===== src/rtl/mem_port_arbiter.sv =====
// Round-robin arbiter multiplexing NREQ requesters onto one single-word memory controller.
// All outputs registered; a watchdog aborts transactions the controller never finishes.
module mem_port_arbiter #(
    parameter int NREQ    = 2,
    parameter int ADDR_W  = 30,
    parameter int DATA_W  = 32,
    parameter int TIMEOUT = 1023,
    localparam int OW     = (NREQ > 1) ? $clog2(NREQ) : 1,
    localparam int TW     = $clog2(TIMEOUT + 1)
) (
    input  logic                     clk,
    input  logic                     reset,
    input  logic [NREQ-1:0]          req,
    input  logic [NREQ-1:0]          req_rw,
    input  logic [NREQ*ADDR_W-1:0]   req_addr,
    input  logic [NREQ*DATA_W-1:0]   req_wdata,
    output logic [NREQ-1:0]          ack,
    output logic                     ack_err,
    output logic [DATA_W-1:0]        rd_data,
    output logic [OW-1:0]            owner,
    output logic                     busy,
    output logic                     timeout_flag,
    input  logic                     mem_ready,
    output logic                     mem_op,
    output logic                     mem_rw,
    output logic [ADDR_W-1:0]        mem_addr,
    output logic [DATA_W-1:0]        mem_wdata,
    input  logic [DATA_W-1:0]        mem_rdata,
    input  logic                     mem_data_ready
);

    typedef enum logic [2:0] {IDLE, ISSUE, WAIT_RD, WAIT_WR, DONE} state_t;

    localparam logic [TW-1:0] TO_LAST = TW'(TIMEOUT - 1);
    localparam logic [OW:0]   NREQ_C  = (OW + 1)'(NREQ);

    state_t          state;
    logic [TW-1:0]   wd_cnt;
    logic            found;
    logic [OW-1:0]   win;
    logic [OW:0]     cand;

    // owner doubles as last_grant: search starts just above it and wraps.
    always_comb begin
        found = 1'b0;
        win   = owner;
        cand  = '0;
        for (int i = 1; i <= NREQ; i++) begin
            cand = {1'b0, owner} + (OW + 1)'(i);
            if (cand >= NREQ_C)
                cand = cand - NREQ_C;
            if (!found && req[cand[OW-1:0]]) begin
                found = 1'b1;
                win   = cand[OW-1:0];
            end
        end
    end

    always_ff @(posedge clk or posedge reset) begin
        if (reset) begin
            state        <= IDLE;
            ack          <= '0;
            ack_err      <= 1'b0;
            rd_data      <= '0;
            owner        <= OW'(NREQ - 1);
            busy         <= 1'b0;
            timeout_flag <= 1'b0;
            mem_op       <= 1'b0;
            mem_rw       <= 1'b1;
            mem_addr     <= '0;
            mem_wdata    <= '0;
            wd_cnt       <= '0;
        end else begin
            case (state)
                IDLE: begin
                    if (mem_ready && found) begin
                        owner     <= win;
                        mem_rw    <= req_rw[win];
                        mem_addr  <= req_addr[win*ADDR_W +: ADDR_W];
                        mem_wdata <= req_wdata[win*DATA_W +: DATA_W];
                        mem_op    <= 1'b1;
                        busy      <= 1'b1;
                        state     <= ISSUE;
                    end
                end
                ISSUE: begin
                    mem_op <= 1'b0;
                    wd_cnt <= '0;
                    state  <= mem_rw ? WAIT_RD : WAIT_WR;
                end
                WAIT_RD: begin
                    if (mem_data_ready) begin
                        rd_data <= mem_rdata;
                        ack     <= NREQ'(1) << owner;
                        ack_err <= 1'b0;
                        state   <= DONE;
                    end else if (wd_cnt == TO_LAST) begin
                        ack          <= NREQ'(1) << owner;
                        ack_err      <= 1'b1;
                        timeout_flag <= 1'b1;
                        state        <= DONE;
                    end else begin
                        wd_cnt <= wd_cnt + 1'b1;
                    end
                end
                WAIT_WR: begin
                    // Controller's ready is still high on the first cycle after mem_op.
                    if (wd_cnt != '0 && mem_ready) begin
                        ack     <= NREQ'(1) << owner;
                        ack_err <= 1'b0;
                        state   <= DONE;
                    end else if (wd_cnt == TO_LAST) begin
                        ack          <= NREQ'(1) << owner;
                        ack_err      <= 1'b1;
                        timeout_flag <= 1'b1;
                        state        <= DONE;
                    end else begin
                        wd_cnt <= wd_cnt + 1'b1;
                    end
                end
                DONE: begin
                    ack     <= '0;
                    ack_err <= 1'b0;
                    busy    <= 1'b0;
                    state   <= IDLE;
                end
                default: begin
                    state <= IDLE;
                    busy  <= 1'b0;
                end
            endcase
        end
    end

endmodule


===== config.mk =====
export PLATFORM = ihp-sg13g2
export DESIGN_NAME = mem_port_arbiter
export DESIGN_NICKNAME = d
export VERILOG_FILES = /design/src/rtl/mem_port_arbiter.sv
export SDC_FILE = /design/constraint.sdc
export NUM_CORES = 1
export LEC_CHECK = 0
export BUFFER_PORTS_ARGS = -buffer_cell sg13g2_buf_2
export CORE_MARGIN = 17
export CORE_UTILIZATION = 30
export DETAILED_ROUTE_END_ITERATION = 7
export HOLD_SLACK_MARGIN = 0.15
export PLACE_DENSITY = 0.58
export SYNTH_ARGS = -nofsm -noshare
export SYNTH_HDL_FRONTEND = slang
export SYNTH_SLANG_ARGS = --single-unit
export TNS_END_PERCENT = 50

===== constraint.sdc =====
create_clock -name clk -period 3.25 [get_ports clk]
set_input_delay 0.1625 -clock clk [delete_from_list [all_inputs] [get_ports clk]]
set_output_delay 0.1625 -clock clk [all_outputs]
set_load 0.01 [all_outputs]

===== ihp-sg13g2_excerpts/config.mk =====
# Some lines of ihp-sg13g2/config.mk
# A value set with ?= is a default, which the design's own settings replace.
export DONT_USE_CELLS += \
sg13g2_lgcp_1 \
sg13g2_sighold \
sg13g2_slgcp_1 \
sg13g2_dfrbp_2
export IO_PLACER_V ?= Metal2
export IO_PLACER_H ?= Metal3
export CORE_MARGIN ?= 17.5
export PLACE_DENSITY ?= 0.65
export MIN_ROUTING_LAYER    ?= Metal2
export MAX_ROUTING_LAYER    ?= Metal5

===== ihp-sg13g2_excerpts/tech.lef =====
# Some lines of ihp-sg13g2/lef/sg13g2_tech.lef
LAYER Metal1
  TYPE ROUTING ;
  DIRECTION HORIZONTAL ;
  PITCH 0.42 ;
  WIDTH 0.16 ;
END Metal1
LAYER Metal2
  TYPE ROUTING ;
  DIRECTION VERTICAL ;
  PITCH 0.48 ;
  WIDTH 0.20 ;
END Metal2
LAYER Metal3
  TYPE ROUTING ;
  DIRECTION HORIZONTAL ;
  PITCH 0.42 ;
  WIDTH 0.20 ;
END Metal3
LAYER Metal4
  TYPE ROUTING ;
  DIRECTION VERTICAL ;
  PITCH 0.48 ;
  WIDTH 0.20 ;
END Metal4
LAYER Metal5
  TYPE ROUTING ;
  DIRECTION HORIZONTAL ;
  PITCH 0.42 ;
  WIDTH 0.20 ;
END Metal5
# Some lines of ihp-sg13g2/lef/sg13g2_stdcell.lef
SITE CoreSite
  CLASS CORE ;
  SIZE 0.48 BY 3.78 ;
END CoreSite

===== ihp-sg13g2_excerpts/setRC.tcl =====
# Some lines of ihp-sg13g2/setRC.tcl
# Resistance in kohm and capacitance in pF, per um of wire. Final timing uses extracted values instead.
set_layer_rc -layer Metal2 -resistance 2.53519E-03 -capacitance 1.69121E-04
set_layer_rc -layer Metal3 -resistance 1.54329E-03 -capacitance 1.82832E-04
set_layer_rc -layer Metal4 -resistance 6.31424E-04 -capacitance 1.66454E-04
set_layer_rc -layer Metal5 -resistance 6.84051E-04 -capacitance 8.57431E-05
set_wire_rc -signal -resistance 2.07259E-03 -capacitance 1.73072E-04
set_wire_rc -clock -resistance 2.48603E-03 -capacitance 1.44812E-04

===== ihp-sg13g2_excerpts/cells.lib =====
/* An excerpt, not the whole library; the values are those that the flow read. It holds, for a
   selection of cell families, the type with the most total area after synthesis (run 1). It also
   covers part of the worst setup path after synthesis (run 1). Delay tables are given for some arcs
   of that path. Further tables are examples, with their first few index points only. Everything
   else is left out. */
/* ihp-sg13g2/lib/sg13g2_stdcell_typ_1p20V_25C.lib */
library (sg13g2_stdcell_typ_1p20V_25C) {
  delay_model : table_lookup;
  capacitive_load_unit (1,pf);
  leakage_power_unit : "1pW";
  time_unit : "1ns";
  voltage_unit : "1V";
  nom_temperature : 25;
  nom_voltage : 1.2;
  operating_conditions (sg13g2_stdcell_typ_1p20V_25C) {
    process : 1;
    temperature : 25;
    voltage : 1.2;
  }
  lu_table_template (TIMING_DELAY_7x7ds1) {
    variable_1 : input_net_transition;
    variable_2 : total_output_net_capacitance;
  }
  power_lut_template (passive_POWER_7x1ds1) {
    variable_1 : input_transition_time;
  }
  cell (sg13g2_a21oi_1) {
    area : 9.072;
    cell_leakage_power : 114.477;
    pin (Y) {
      direction : "output";
      function : "!((A1*A2)+B1)";
    }
    pin (A1) {
      direction : "input";
      capacitance : 0.00301392;
    }
    pin (A2) {
      direction : "input";
      capacitance : 0.00304949;
    }
    pin (B1) {
      direction : "input";
      capacitance : 0.00287829;
    }
  }
  cell (sg13g2_buf_8) {
    area : 23.5872;
    pin (X) {
      direction : "output";
      function : "A";
      timing () {
        related_pin : "A";
        timing_sense : positive_unate;
        timing_type : combinational;
        cell_rise (TIMING_DELAY_7x7ds1) {
          index_1 ("0.0186, 0.0966, 0.174, 0.3294, 0.6408, 1.263, 2.5074");
          index_2 ("0.001, 0.1872, 0.312, 0.5184, 0.864, 1.44, 2.4");
          values ( \
            "0.0558704, 0.128711, 0.172578, 0.244419, 0.365035, 0.565099, 0.898737", \
            "0.0936785, 0.167695, 0.211413, 0.283443, 0.403843, 0.604508, 0.938082", \
            "0.118276, 0.194256, 0.23788, 0.309986, 0.430223, 0.630608, 0.964049", \
            "0.153844, 0.234287, 0.277558, 0.348997, 0.468887, 0.668695, 1.00243", \
            "0.202884, 0.292883, 0.335451, 0.406911, 0.526009, 0.725633, 1.05896", \
            "0.269509, 0.377137, 0.419155, 0.489546, 0.608051, 0.806617, 1.13888", \
            "0.359444, 0.487487, 0.536873, 0.606497, 0.725066, 0.923544, 1.25452" \
          );
        }
      }
    }
    pin (A) {
      direction : "input";
      capacitance : 0.00856578;
    }
  }
  cell (sg13g2_dfrbpq_1) {
    area : 48.9888;
    cell_leakage_power : 510.516;
    pin (Q) {
      direction : "output";
      function : "IQ";
      timing () {
        related_pin : "CLK";
        timing_sense : non_unate;
        timing_type : rising_edge;
        cell_rise (TIMING_DELAY_7x7ds1) {
          index_1 ("0.0186, 0.0966, 0.174, 0.3294, 0.6408, 1.263, 2.5074");
          index_2 ("0.001, 0.0234, 0.039, 0.0648, 0.108, 0.18, 0.3");
          values ( \
            "0.156312, 0.221556, 0.264872, 0.336742, 0.456284, 0.655461, 0.98727", \
            "0.193883, 0.259702, 0.303134, 0.374646, 0.494267, 0.693571, 1.02603", \
            "0.219552, 0.28525, 0.328671, 0.400172, 0.519756, 0.718981, 1.05283", \
            "0.258003, 0.323679, 0.367198, 0.438686, 0.558207, 0.75734, 1.0894", \
            "0.313349, 0.378983, 0.422406, 0.494019, 0.613563, 0.812697, 1.14462", \
            "0.389671, 0.455303, 0.498808, 0.570266, 0.689911, 0.889149, 1.22102", \
            "0.492522, 0.55849, 0.601935, 0.673454, 0.793027, 0.992345, 1.32417" \
          );
        }
      }
    }
    pin (CLK) {
      direction : "input";
      capacitance : 0.00276968;
      internal_power () {
        rise_power (passive_POWER_7x1ds1) {
          index_1 ("0.0186, 0.0966, 0.174");
          values ( \
            "0.0110468, 0.0106605, 0.0106869" \
          );
        }
      }
    }
    pin (D) {
      direction : "input";
      capacitance : 0.00141962;
    }
    pin (RESET_B) {
      direction : "input";
      capacitance : 0.00508666;
    }
    ff (IQ,IQN) {
      clear : "RESET_B'";
      clocked_on : "CLK";
      next_state : "D";
    }
  }
  cell (sg13g2_mux2_1) {
    area : 18.144;
    cell_leakage_power : 246.339;
    pin (X) {
      direction : "output";
      function : "(!S*A0)+(S*A1)";
    }
    pin (A0) {
      direction : "input";
      capacitance : 0.00278055;
    }
    pin (A1) {
      direction : "input";
      capacitance : 0.00288461;
    }
    pin (S) {
      direction : "input";
      capacitance : 0.00505031;
    }
  }
  cell (sg13g2_nand4_1) {
    area : 10.8864;
    pin (Y) {
      direction : "output";
      function : "!(A*B*C*D)";
      timing () {
        related_pin : "B";
        timing_sense : negative_unate;
        timing_type : combinational;
        cell_fall (TIMING_DELAY_7x7ds1) {
          index_1 ("0.0186, 0.0966, 0.174, 0.3294, 0.6408, 1.263, 2.5074");
          index_2 ("0.001, 0.0234, 0.039, 0.0648, 0.108, 0.18, 0.3");
          values ( \
            "0.0712232, 0.249198, 0.371532, 0.573904, 0.912287, 1.4768, 2.41725", \
            "0.0971045, 0.281225, 0.404159, 0.607289, 0.945852, 1.51009, 2.45048", \
            "0.115536, 0.311595, 0.435433, 0.638403, 0.97753, 1.54208, 2.48256", \
            "0.142168, 0.366828, 0.495835, 0.701153, 1.0408, 1.60588, 2.54714", \
            "0.179651, 0.458491, 0.602686, 0.821321, 1.16821, 1.73442, 2.67545", \
            "0.235331, 0.597597, 0.774187, 1.02576, 1.4034, 1.98936, 2.93715", \
            "0.322433, 0.80121, 1.02814, 1.34115, 1.78887, 2.44142, 3.4374" \
          );
        }
      }
    }
    pin (A) {
      direction : "input";
      capacitance : 0.00287103;
    }
    pin (B) {
      direction : "input";
      capacitance : 0.00301034;
    }
    pin (C) {
      direction : "input";
      capacitance : 0.00302907;
    }
    pin (D) {
      direction : "input";
      capacitance : 0.00299934;
    }
  }
  cell (sg13g2_nor2_1) {
    area : 7.2576;
    cell_leakage_power : 82.9235;
    pin (Y) {
      direction : "output";
      function : "!(A+B)";
    }
    pin (A) {
      direction : "input";
      capacitance : 0.00304068;
    }
    pin (B) {
      direction : "input";
      capacitance : 0.00291906;
    }
  }
}

# The excerpt's cells in the synthesized netlist (run 1)
# synth_cells_by_type
cell,n,total_area_um2
dfrbpq_1,115,5633.7
a21oi_1,132,1197.5
nor2_1,87,631.4
mux2_1,32,580.6
buf_8,1,23.6
nand4_1,2,21.8
other types (19),197,1750.6
total,566,9839.2

# Slew, load and delay along the worst setup path after synthesis (run 1)
# OpenSTA, ideal clock, no wires.
# synth_launch
path_type,reg2reg
launch_clk_at_ns,0.0000
# synth_arcs
cell,arc,edges,input_transition_ns,fanout,output_load_pF,cell_delay_ns
dfrbpq_1,CLK -> Q,rise -> rise,0.0000,1,0.0087,0.1698
buf_8,A -> X,rise -> rise,0.0467,7,0.0207,0.0773
nand4_1,B -> Y,rise -> fall,0.0252,4,0.0140,0.1767
or4_1,A -> X,fall -> fall,0.1883,4,0.0117,0.2758
a22oi_1,A1 -> Y,fall -> rise,0.0703,1,0.0033,0.0864
o21ai_1,B1 -> Y,rise -> fall,0.0720,2,0.0067,0.0722
buf_4,A -> X,fall -> fall,0.0596,10,0.0293,0.1019
o21ai_1,A2 -> Y,fall -> rise,0.0381,1,0.0014,0.0688
# synth_capture
arrival_ns,1.0288
required_time_ns,3.1232
path_slack_ns,2.0944

==> out/results.ini, run 1 <==
[grt]
grt_pass1_wl_um=42200
grt_usage=0.0803
busiest_layer=Metal2
grt-ovfl-total=0
grt_pass1_vias=5913
metal2_usage=0.213
grt_max_degree=17
metal3_usage=0.119
grtUsagemetal4=0
antenna_found_initial=0

[timing]
slew_headroom=0.852
final-hold-violation-count=0
slew_viol_final=0
drv_fanout=1
skew_ps=7.36
layout_min_cycle_time_ps=2140
tns_ps=0
setup_viol=0
rsz0062_at_grt=no
finalCritPeriodShare=0.659
fin_ws_ps=1110
tightest_slew_ps=371
fmax_mhz=467

[hold_path]
hold_path_class=input port to asynchronous set/reset pin

[die]
coreArea_sq_um=32100
start_util=0.307
dieArea_sq_um=46300
rows=47
die_h_um=215
die_w_um=215
taps=0
io_pins=266

[logic_synthesis]
synth-compound-area-share=0.159
synth_xor_xnor_area_share=0
yosysTopAreaCell=dfrbpq_1
ys_seq_area_frac=0.573
ys_ff_latch=115
synthSimpleGateAreaFrac=0.163
synthCells=566
synth_area_leaders=dfrbpq_1 (57%), a21oi_1 (12%), nor2_1 (6.4%)
synth_top_area_frac=0.573
synth_cell_types=25
ys_warn_count=1
synth_comb_area_leader=simple AND/OR/NAND/NOR gates
yosys-mux-area-fraction=0.0590
syn_nets=730
netlist_area_sq_um=9840
avgSynthCellArea_sq_um=17.4

[layout]
diodes=0
nets=1233
drive_above_1_share=0.294
postLayoutCellArea_sq_um=16600
fillers=1731
syn2layout_area_growth_pct=68.5

[clock_tree]
cts_max_level=5
postCtsSetupRepairBufs=0
numCtsBuffers=49
clk_pin_slew_ps=20
root_buffer=buf_8
numClockSinks=115
clk_latency_ps=370
clockBufferDepth=3
tritoncts=done
cts_resized=0

[drt]
ant_nets=0
dr.pass1.iters=4
vias=5653
vias_per_cell=5.23
routedWlPerCell_um=26.0
drc=0
finalWirelength_um=28100
drt_iter0_drc=276

[critical_path]
path_class=input port to register
start_kind=input port
crit_required_ps=3480
cp_max_fo=8
endpoint_kind=register
arrival_ps=2380
ff2ff_setup_slack_ps=1440

[pwr]
irDropWorstVdd_mv=6.05
leakage_uw=1.13
power_uw=7290
power_density_nw_per_um2=439

[place]
place_congestion=0.588
place_ws_ps=1560
io_buffer_count=265
dp_hpwl_um=20100
placed_area_sq_um=12400

[status]
violations=max-fanout violations
status=complete, but fails checks

[run]
maxCapViolations=0

==> path summary, 6_finish.rpt <==
check                                    startpoint                         to  cells past startpoint
max                                       mem_ready         mem_rw$_DFFE_PP1P_                     12
min                                           reset  mem_wdata[15]$_DFFE_PP0P_                      3
max reg2reg                    state[2]$_DFFE_PP0P_         mem_rw$_DFFE_PP1P_                      9
min reg2reg                timeout_flag$_DFFE_PP0P_   timeout_flag$_DFFE_PP0P_                      1
max in group asynchronous                     reset    mem_addr[6]$_DFFE_PP0P_                      5
min in group clk           timeout_flag$_DFFE_PP0P_   timeout_flag$_DFFE_PP0P_                      1
==> flip-flops by register name, indices dropped and copies added, names as in the netlist <==
register	count
ack	2
ack_err	1
busy	1
mem_addr	30
mem_op	1
mem_rw	1
mem_wdata	32
owner	1
rd_data	32
state	3
timeout_flag	1
wd_cnt	10
==> area by class of cell <==
| type | count | area (sq um) | area share |
|---|---|---|---|
| sequential | 115 | 5630 | 0.340 |
| clock buffer | 49 | 1500 | 0.0907 |
| clock inverter | 13 | 70.8 | 0.00427 |
| timing repair buffer | 494 | 5530 | 0.334 |
| multi-input combinational | 391 | 3740 | 0.226 |
| inverter | 18 | 98.0 | 0.00591 |
==> placed cells by master (no fill, tap or decap), types with 2 or more instances in the layout <==
master	instances
mux2_1	32
buf_8	33
and2_1	4
buf_1	66
dlygate4sd3_1	161
nand3_1	4
buf_16	16
a21oi_1	132
nand3b_1	2
a22oi_1	9
nand4_1	2
dfrbpq_1	115
or4_1	4
nand2_1	13
inv_1	31
nor2b_1	65
o21ai_1	25
nor2_1	87
buf_2	267
or3_1	3
nand2b_1	3
a21o_1	2
==> where the power goes <==
part | switching [uW] | internal [uW]
clock network | 575 | 1470
logic | 1030 | 1160
registers | 235 | 2820
total | 1840 | 5440
==> what timing repair did <==
item	CTS	global route
hold buffers	161	0
endpoints found under the hold margin	100	0
endpoints found under the setup margin	0	0
==> cell families (layout without fill, tap and decap cells) <==
family | Yosys count | in the layout
AO/OA/AOI/OAI | 169 | 169
buffers and inverters | 60 | 574
flip-flops | 115 | 115
multiplexers | 32 | 32
AND/OR/NAND/NOR | 190 | 190
==> synthesized netlist by cell type <==
cell      number
nand2b_1       3
buf_4          1
or2_1          1
inv_1         18
buf_2         19
nor4_2         1
a21oi_1      132
a21o_1         2
a22oi_1        9
nand2_1       13
or3_1          3
nor2b_1       65
nand4_1        2
and2_1         4
mux2_1        32
nand3b_1       2
o21ai_1       25
dfrbpq_1     115
and3_1         1
buf_1         21
nor2_1        87
buf_8          1
or4_1          4
nand3_1        4
a221oi_1       1
==> routing by layer <==
metal / vias to the layer above / routed length, um
Metal1: 3029 / -
Metal2: 2546 / 16100
Metal3: 78 / 11500
Metal4: 0 / 483
Metal5: - / 0
==> metrics by stage <==
step / util / instances / hold slack, ps
global route: 0.517 / 1080 / 272
detailed placement: 0.386 / 857 / 290
global placement: 0.386 / 857 / 286
CTS: 0.517 / 1080 / 230
floorplan: - / 566 / 291
finish: 0.517 / 1080 / 242
==> critical path, stage by stage <==
cell           delay (ps)
dlygate4sd3_1         350
buf_2                 110
o21ai_1                50
dlygate4sd3_1         400
nor2b_1                80
and2_1                220
buf_2                 180
buf_1                 140
buf_1                 160
nand3_1                80
dlygate4sd3_1         390
o21ai_1                40
No activity file was read; power rests on OpenSTA's default activity.
==> run 2, diff against run 1 <==
Clock period 3.25 ns to 2.2 ns, I/O delays scaled along.
==> run 2 against run 1 <==
Total power up 48%; clock-buffer cell count is the same; flip-flop and latch count stayed put; worst setup slack got worse by 930 ps; largest power group unchanged; first-iteration DRC count shrank 20%; critical endpoint unchanged; the flow still finishes with violations (max-fanout violations); design area grew 0.44%; final cell count rose by 0.65%; non-clock buffer count is 7 higher; sequential share of layout area fell by 0.15 points.
==> out/results.ini, run 2 (same netlist as run 1, synthesis figures left out) <==
[layout]
final_common_cell=buf_2
postLayoutCellArea_sq_um=16700
top_regs=mem_wdata: 32 flops, rd_data: 32 flops, mem_addr: 30 flops
drive_above_1_share=0.293
stdcell_count=1087
syn2layout_area_growth_pct=69.3
postLayoutCoreUtil=0.519
mostFrequentLayoutCells=buf_2 (268), dlygate4sd3_1 (163), a21oi_1 (132)
diodes=0
nets=1240

[place]
io_buffer_count=265
placed_area_sq_um=12400
post-place-cells=862
dp_hpwl_um=20500
place_congestion=0.590

[die]
io_pins=266
dieArea_sq_um=46300
start_util=0.307
die_w_um=215
taps=0
coreArea_sq_um=32100
rows=47
die_h_um=215

[drt]
ant_nets=0
dr_wl_metal4_um=412
routedWlPerCell_um=26.3
dr.pass1.iters=4
wl_metal2_um=16000
vias_per_cell=5.32
finalWirelength_um=28500
wl_metal3_um=12200
drt_iter0_drc=220
drc=0
vias=5786

[clock_tree]
numClockSinks=115
clockBufferDepth=3
root_buffer=buf_8
cts_resized=0
numCtsBuffers=49
tritoncts=done
clk_latency_ps=360
clk_pin_slew_ps=20
cts_max_level=5

[timing]
fmax_mhz=496
finalCritPeriodShare=0.917
final-hold-violation-count=0
slew_headroom=0.795
tightest_slew_ps=513
hold_ws_ps=184
rsz0062_at_grt=no
skew_ps=7.01
tns_ps=0
slew_viol_final=0
layout_min_cycle_time_ps=2020
drv_fanout=1
setup_viol=0

[status]
violations=max-fanout violations
status=complete, but fails checks

[critical_path]
crit_top_cell=dlygate4sd3_1
path_class=input port to register
arrival_ps=2250
endpoint_kind=register
start_kind=input port
cp_max_fo=8
critical-path-slowest-cell=dlygate4sd3_1
crit_path_max_incr_delay_ps=400
crit_required_ps=2430
path_cells=dlygate4sd3_1, buf_2, o21ai_1, dlygate4sd3_1, nor2b_1, and2_1, buf_1, buf_1, nand3_1, dlygate4sd3_1, o21ai_1

[pwr]
power_density_nw_per_um2=649
irDropWorstVdd_mv=7.05
leakage_uw=1.13

[grt]
grt_pass1_wl_um=43100
grt_max_degree=17
grt-ovfl-total=0
grt_pass1_vias=6126
grt_usage=0.0818
antenna_found_initial=0

[run]
maxCapViolations=0

[hold_path]
hold_path_class=input port to asynchronous set/reset pin

## run 2: changes by cell type in the layout (fill, tap and decap cells not counted)
cell	before	now
buf_2	267	268
dlygate4sd3_1	161	163
inv_1	31	30
buf_1	66	70
inv_2	0	1
## run 2: path summary, 6_finish.rpt
| kind | startpoint | endpoint | slack, ps | cells after the start |
|---|---|---|---|---|
| min in group clk | timeout_flag$_DFFE_PP0P_ | timeout_flag$_DFFE_PP0P_ | 280 | 1 |
| worst max register to register | state[1]$_DFFE_PP0P_ | mem_rw$_DFFE_PP1P_ | 350 | 9 |
| worst max-delay path | mem_ready | mem_rw$_DFFE_PP1P_ | 180 | 11 |
| max in group asynchronous | reset | mem_addr[16]$_DFFE_PP0P_ | 1640 | 4 |
| worst min register to register | timeout_flag$_DFFE_PP0P_ | timeout_flag$_DFFE_PP0P_ | 280 | 1 |
| worst min-delay path | reset | mem_wdata[6]$_DFFE_PP0P_ | 180 | 3 |
## run 2: layout make-up
type | instances | area (sq um)
fill | 1756 | 15400
timing repair buffer | 501 | 5600
inverter | 18 | 99.8
multi-input combinational | 391 | 3740
clock inverter | 13 | 70.8
sequential | 115 | 5630
clock buffer | 49 | 1500
## run 2: critical path, delay by kind of cell
kind	cells	cell delay [ps]
buf+inv	6	1620
simple gates	3	410
compound gates	2	120
## run 2: metrics by stage
stage | worst slack, ps | total power, uW
after floorplan | 874 | 5930
after global placement | 577 | 7170
after detailed placement | 571 | 7200
after CTS | 202 | 10800
after global routing | 52.7 | 11300
final | 182 | 10800
## run 2: layer usage
layer,share of wire,GRT usage,vias up
Metal3,0.43,0.125,70
Metal2,0.56,0.211,2674
Metal4,0.014,0.000477,0
Metal5,0,0,-
Metal1,-,-,3042
## run 2: repair_timing
action                                 in CTS  in global routing
hold buffers                              163                  0
endpoints found under the hold margin     101                  0
setup buffers                               0                  0
## run 2: power breakdown
part           switching (uW)  internal (uW)
Clock                     863           2170
Sequential                353           4160
Combinational            1540           1730
Total                    2750           8060
==> run 3, diff against run 2 <==
Settings changed: CTS_CLUSTER_DIAMETER from default to 30, PLACE_DENSITY 0.58 to default.
==> run 3 against run 2 <==
The run still ends with max-fanout violations unresolved; largest cell class is now buffers; register-to-register slack worse by 130 ps; highest routed layer unchanged; core utilization grew 0.22 points; sequential power about the same; critical path type is now register to register; via count grew 1.1%; first-iteration DRC count rose by 26%; final cell count increased by 0.46%; non-clock buffer count rose by 5; maximum frequency rose by 2.0%.
==> out/results.ini, run 3 (same netlist as run 1, synthesis figures left out) <==
[layout]
top_regs=mem_wdata: 32 flops, rd_data: 32 flops, mem_addr: 30 flops
diodes=0
nets=1245
fillers=1742
drive_above_1_share=0.297
final_common_cell=buf_2
syn2layout_area_growth_pct=70.0
mostFrequentLayoutCells=buf_2 (272), dlygate4sd3_1 (164), a21oi_1 (132)

[grt]
grt-ovfl-total=0
grt_usage=0.0823
metal2_usage=0.218
antenna_found_initial=0
grt_pass1_vias=6024
grt_max_degree=17
busiest_layer=Metal2
metal3_usage=0.120
grt_pass1_wl_um=43100
grtUsagemetal4=0.00153

[critical_path]
r2r_cells=8
cp-startpoint=owner$_DFFE_PP1P_
cp_max_fo=8
endpoint_kind=register
r2r-end=mem_addr[26]$_DFFE_PP0P_
arrival_ps=2210
ff2ff_setup_slack_ps=220
r2r_start=owner$_DFFE_PP1P_
crit_required_ps=2430
start_kind=register
path_class=register to register

[die]
dieArea_sq_um=46300
die_w_um=215
coreArea_sq_um=32100
start_util=0.307
io_pins=266
die_h_um=215
rows=47
taps=0

[timing]
fin_ws_ps=222
setup_viol=0
skew_ps=6.49
fmax_mhz=505
finalCritPeriodShare=0.899
slew_headroom=0.735
tightest_slew_ps=664
layout_min_cycle_time_ps=1980
rsz0062_at_grt=no
slew_viol_final=0
drv_fanout=1
final-hold-violation-count=0
tns_ps=0

[pwr]
irDropWorstVdd_mv=9.63
power_density_nw_per_um2=649
leakage_uw=1.12

[drt]
finalWirelength_um=29000
vias=5852
drt_iter0_drc=277
ant_nets=0
drc=0
vias_per_cell=5.36
dr.pass1.iters=4
routedWlPerCell_um=26.6

[clock_tree]
postCtsSetupRepairBufs=0
clk_latency_ps=360
cts_max_level=5
numClockSinks=115
clockBufferDepth=3
root_buffer=buf_8
cts_resized=0
numCtsBuffers=49
tritoncts=done
clk_pin_slew_ps=20

[place]
place_congestion=0.588
dp_hpwl_um=20100
place_ws_ps=591
io_buffer_count=265

[hold_path]
hp-start=ack[0]$_DFFE_PP0P_
holdPathEnd=ack[0]$_DFFE_PP0P_
hold_path_class=register to register
holdPathStages=2

[status]
violations=max-fanout violations
status=complete, but fails checks

[run]
maxCapViolations=0

## run 3: changes by cell type in the layout (fill, tap and decap cells not counted), sizes merged
cell and delta:
dlygate4sd3 +1, buf +4
## run 3: worst max path at each step
| stage | endpoint | slack, ps | cells past startpoint |
|---|---|---|---|
| 2_1_floorplan | ack[0]$_DFFE_PP0P_ | 870 | 1 |
| 3_3_place_gp | mem_wdata[1]$_DFFE_PP0P_ | 630 | 7 |
| 3_5_place_dp | mem_addr[28]$_DFFE_PP0P_ | 590 | 7 |
| 4_1_cts | mem_addr[28]$_DFFE_PP0P_ | 210 | 8 |
| 5_1_grt | mem_addr[26]$_DFFE_PP0P_ | 40 | 8 |
| 6_report | mem_addr[26]$_DFFE_PP0P_ | 220 | 8 |
## run 3: cell type report
cell class,instances,area (sq um),share of cell area
Clock inverter,13,70.8,0.00423
Sequential cell,115,5630,0.337
Timing Repair Buffer,506,5670,0.339
Clock buffer,49,1500,0.0899
Multi-Input combinational cell,391,3740,0.224
Inverter,18,99.8,0.00597
## run 3: metrics by stage
| stage | total power [uW] | cell area (sq um) | util | cells | hold slack [ps] |
|---|---|---|---|---|---|
| 2_1_floorplan | 5930 | 9840 | - | 566 | 239 |
| 3_5_place_dp | 7240 | 12500 | 0.389 | 866 | 292 |
| 6_report | 10900 | 16700 | 0.522 | 1092 | 295 |
| 5_1_grt | 11400 | 16700 | 0.522 | 1092 | 269 |
| 4_1_cts | 10800 | 16700 | 0.522 | 1092 | 264 |
| 3_3_place_gp | 7200 | 12500 | 0.389 | 866 | 291 |
## run 3: worst max-delay path, stage by stage, from the launching register on
cell           delay [ps]
dfrbpq_1              190
o21ai_1               530
buf_8                 220
buf_2                 110
buf_1                 170
nor2b_1                60
a21oi_1                90
dlygate4sd3_1         410
a21oi_1                60
## run 3: layer usage
metal   share of wire  routed length, um
Metal4          0.032                940
Metal2           0.57              16500
Metal3           0.40              11600
Metal5              0                  0
## run 3: report_power, final
part | internal [uW] | switching [uW] | total, uW
Clock | 2170 | 865 | 3030
Combinational | 1760 | 1550 | 3310
Sequential | 4160 | 349 | 4510
Total | 8090 | 2770 | 10900
## run 3: repair_timing
item | in CTS | in global routing
hold buffers | 164 | 0
setup endpoints to repair | 0 | 0
hold endpoints to repair | 106 | 0
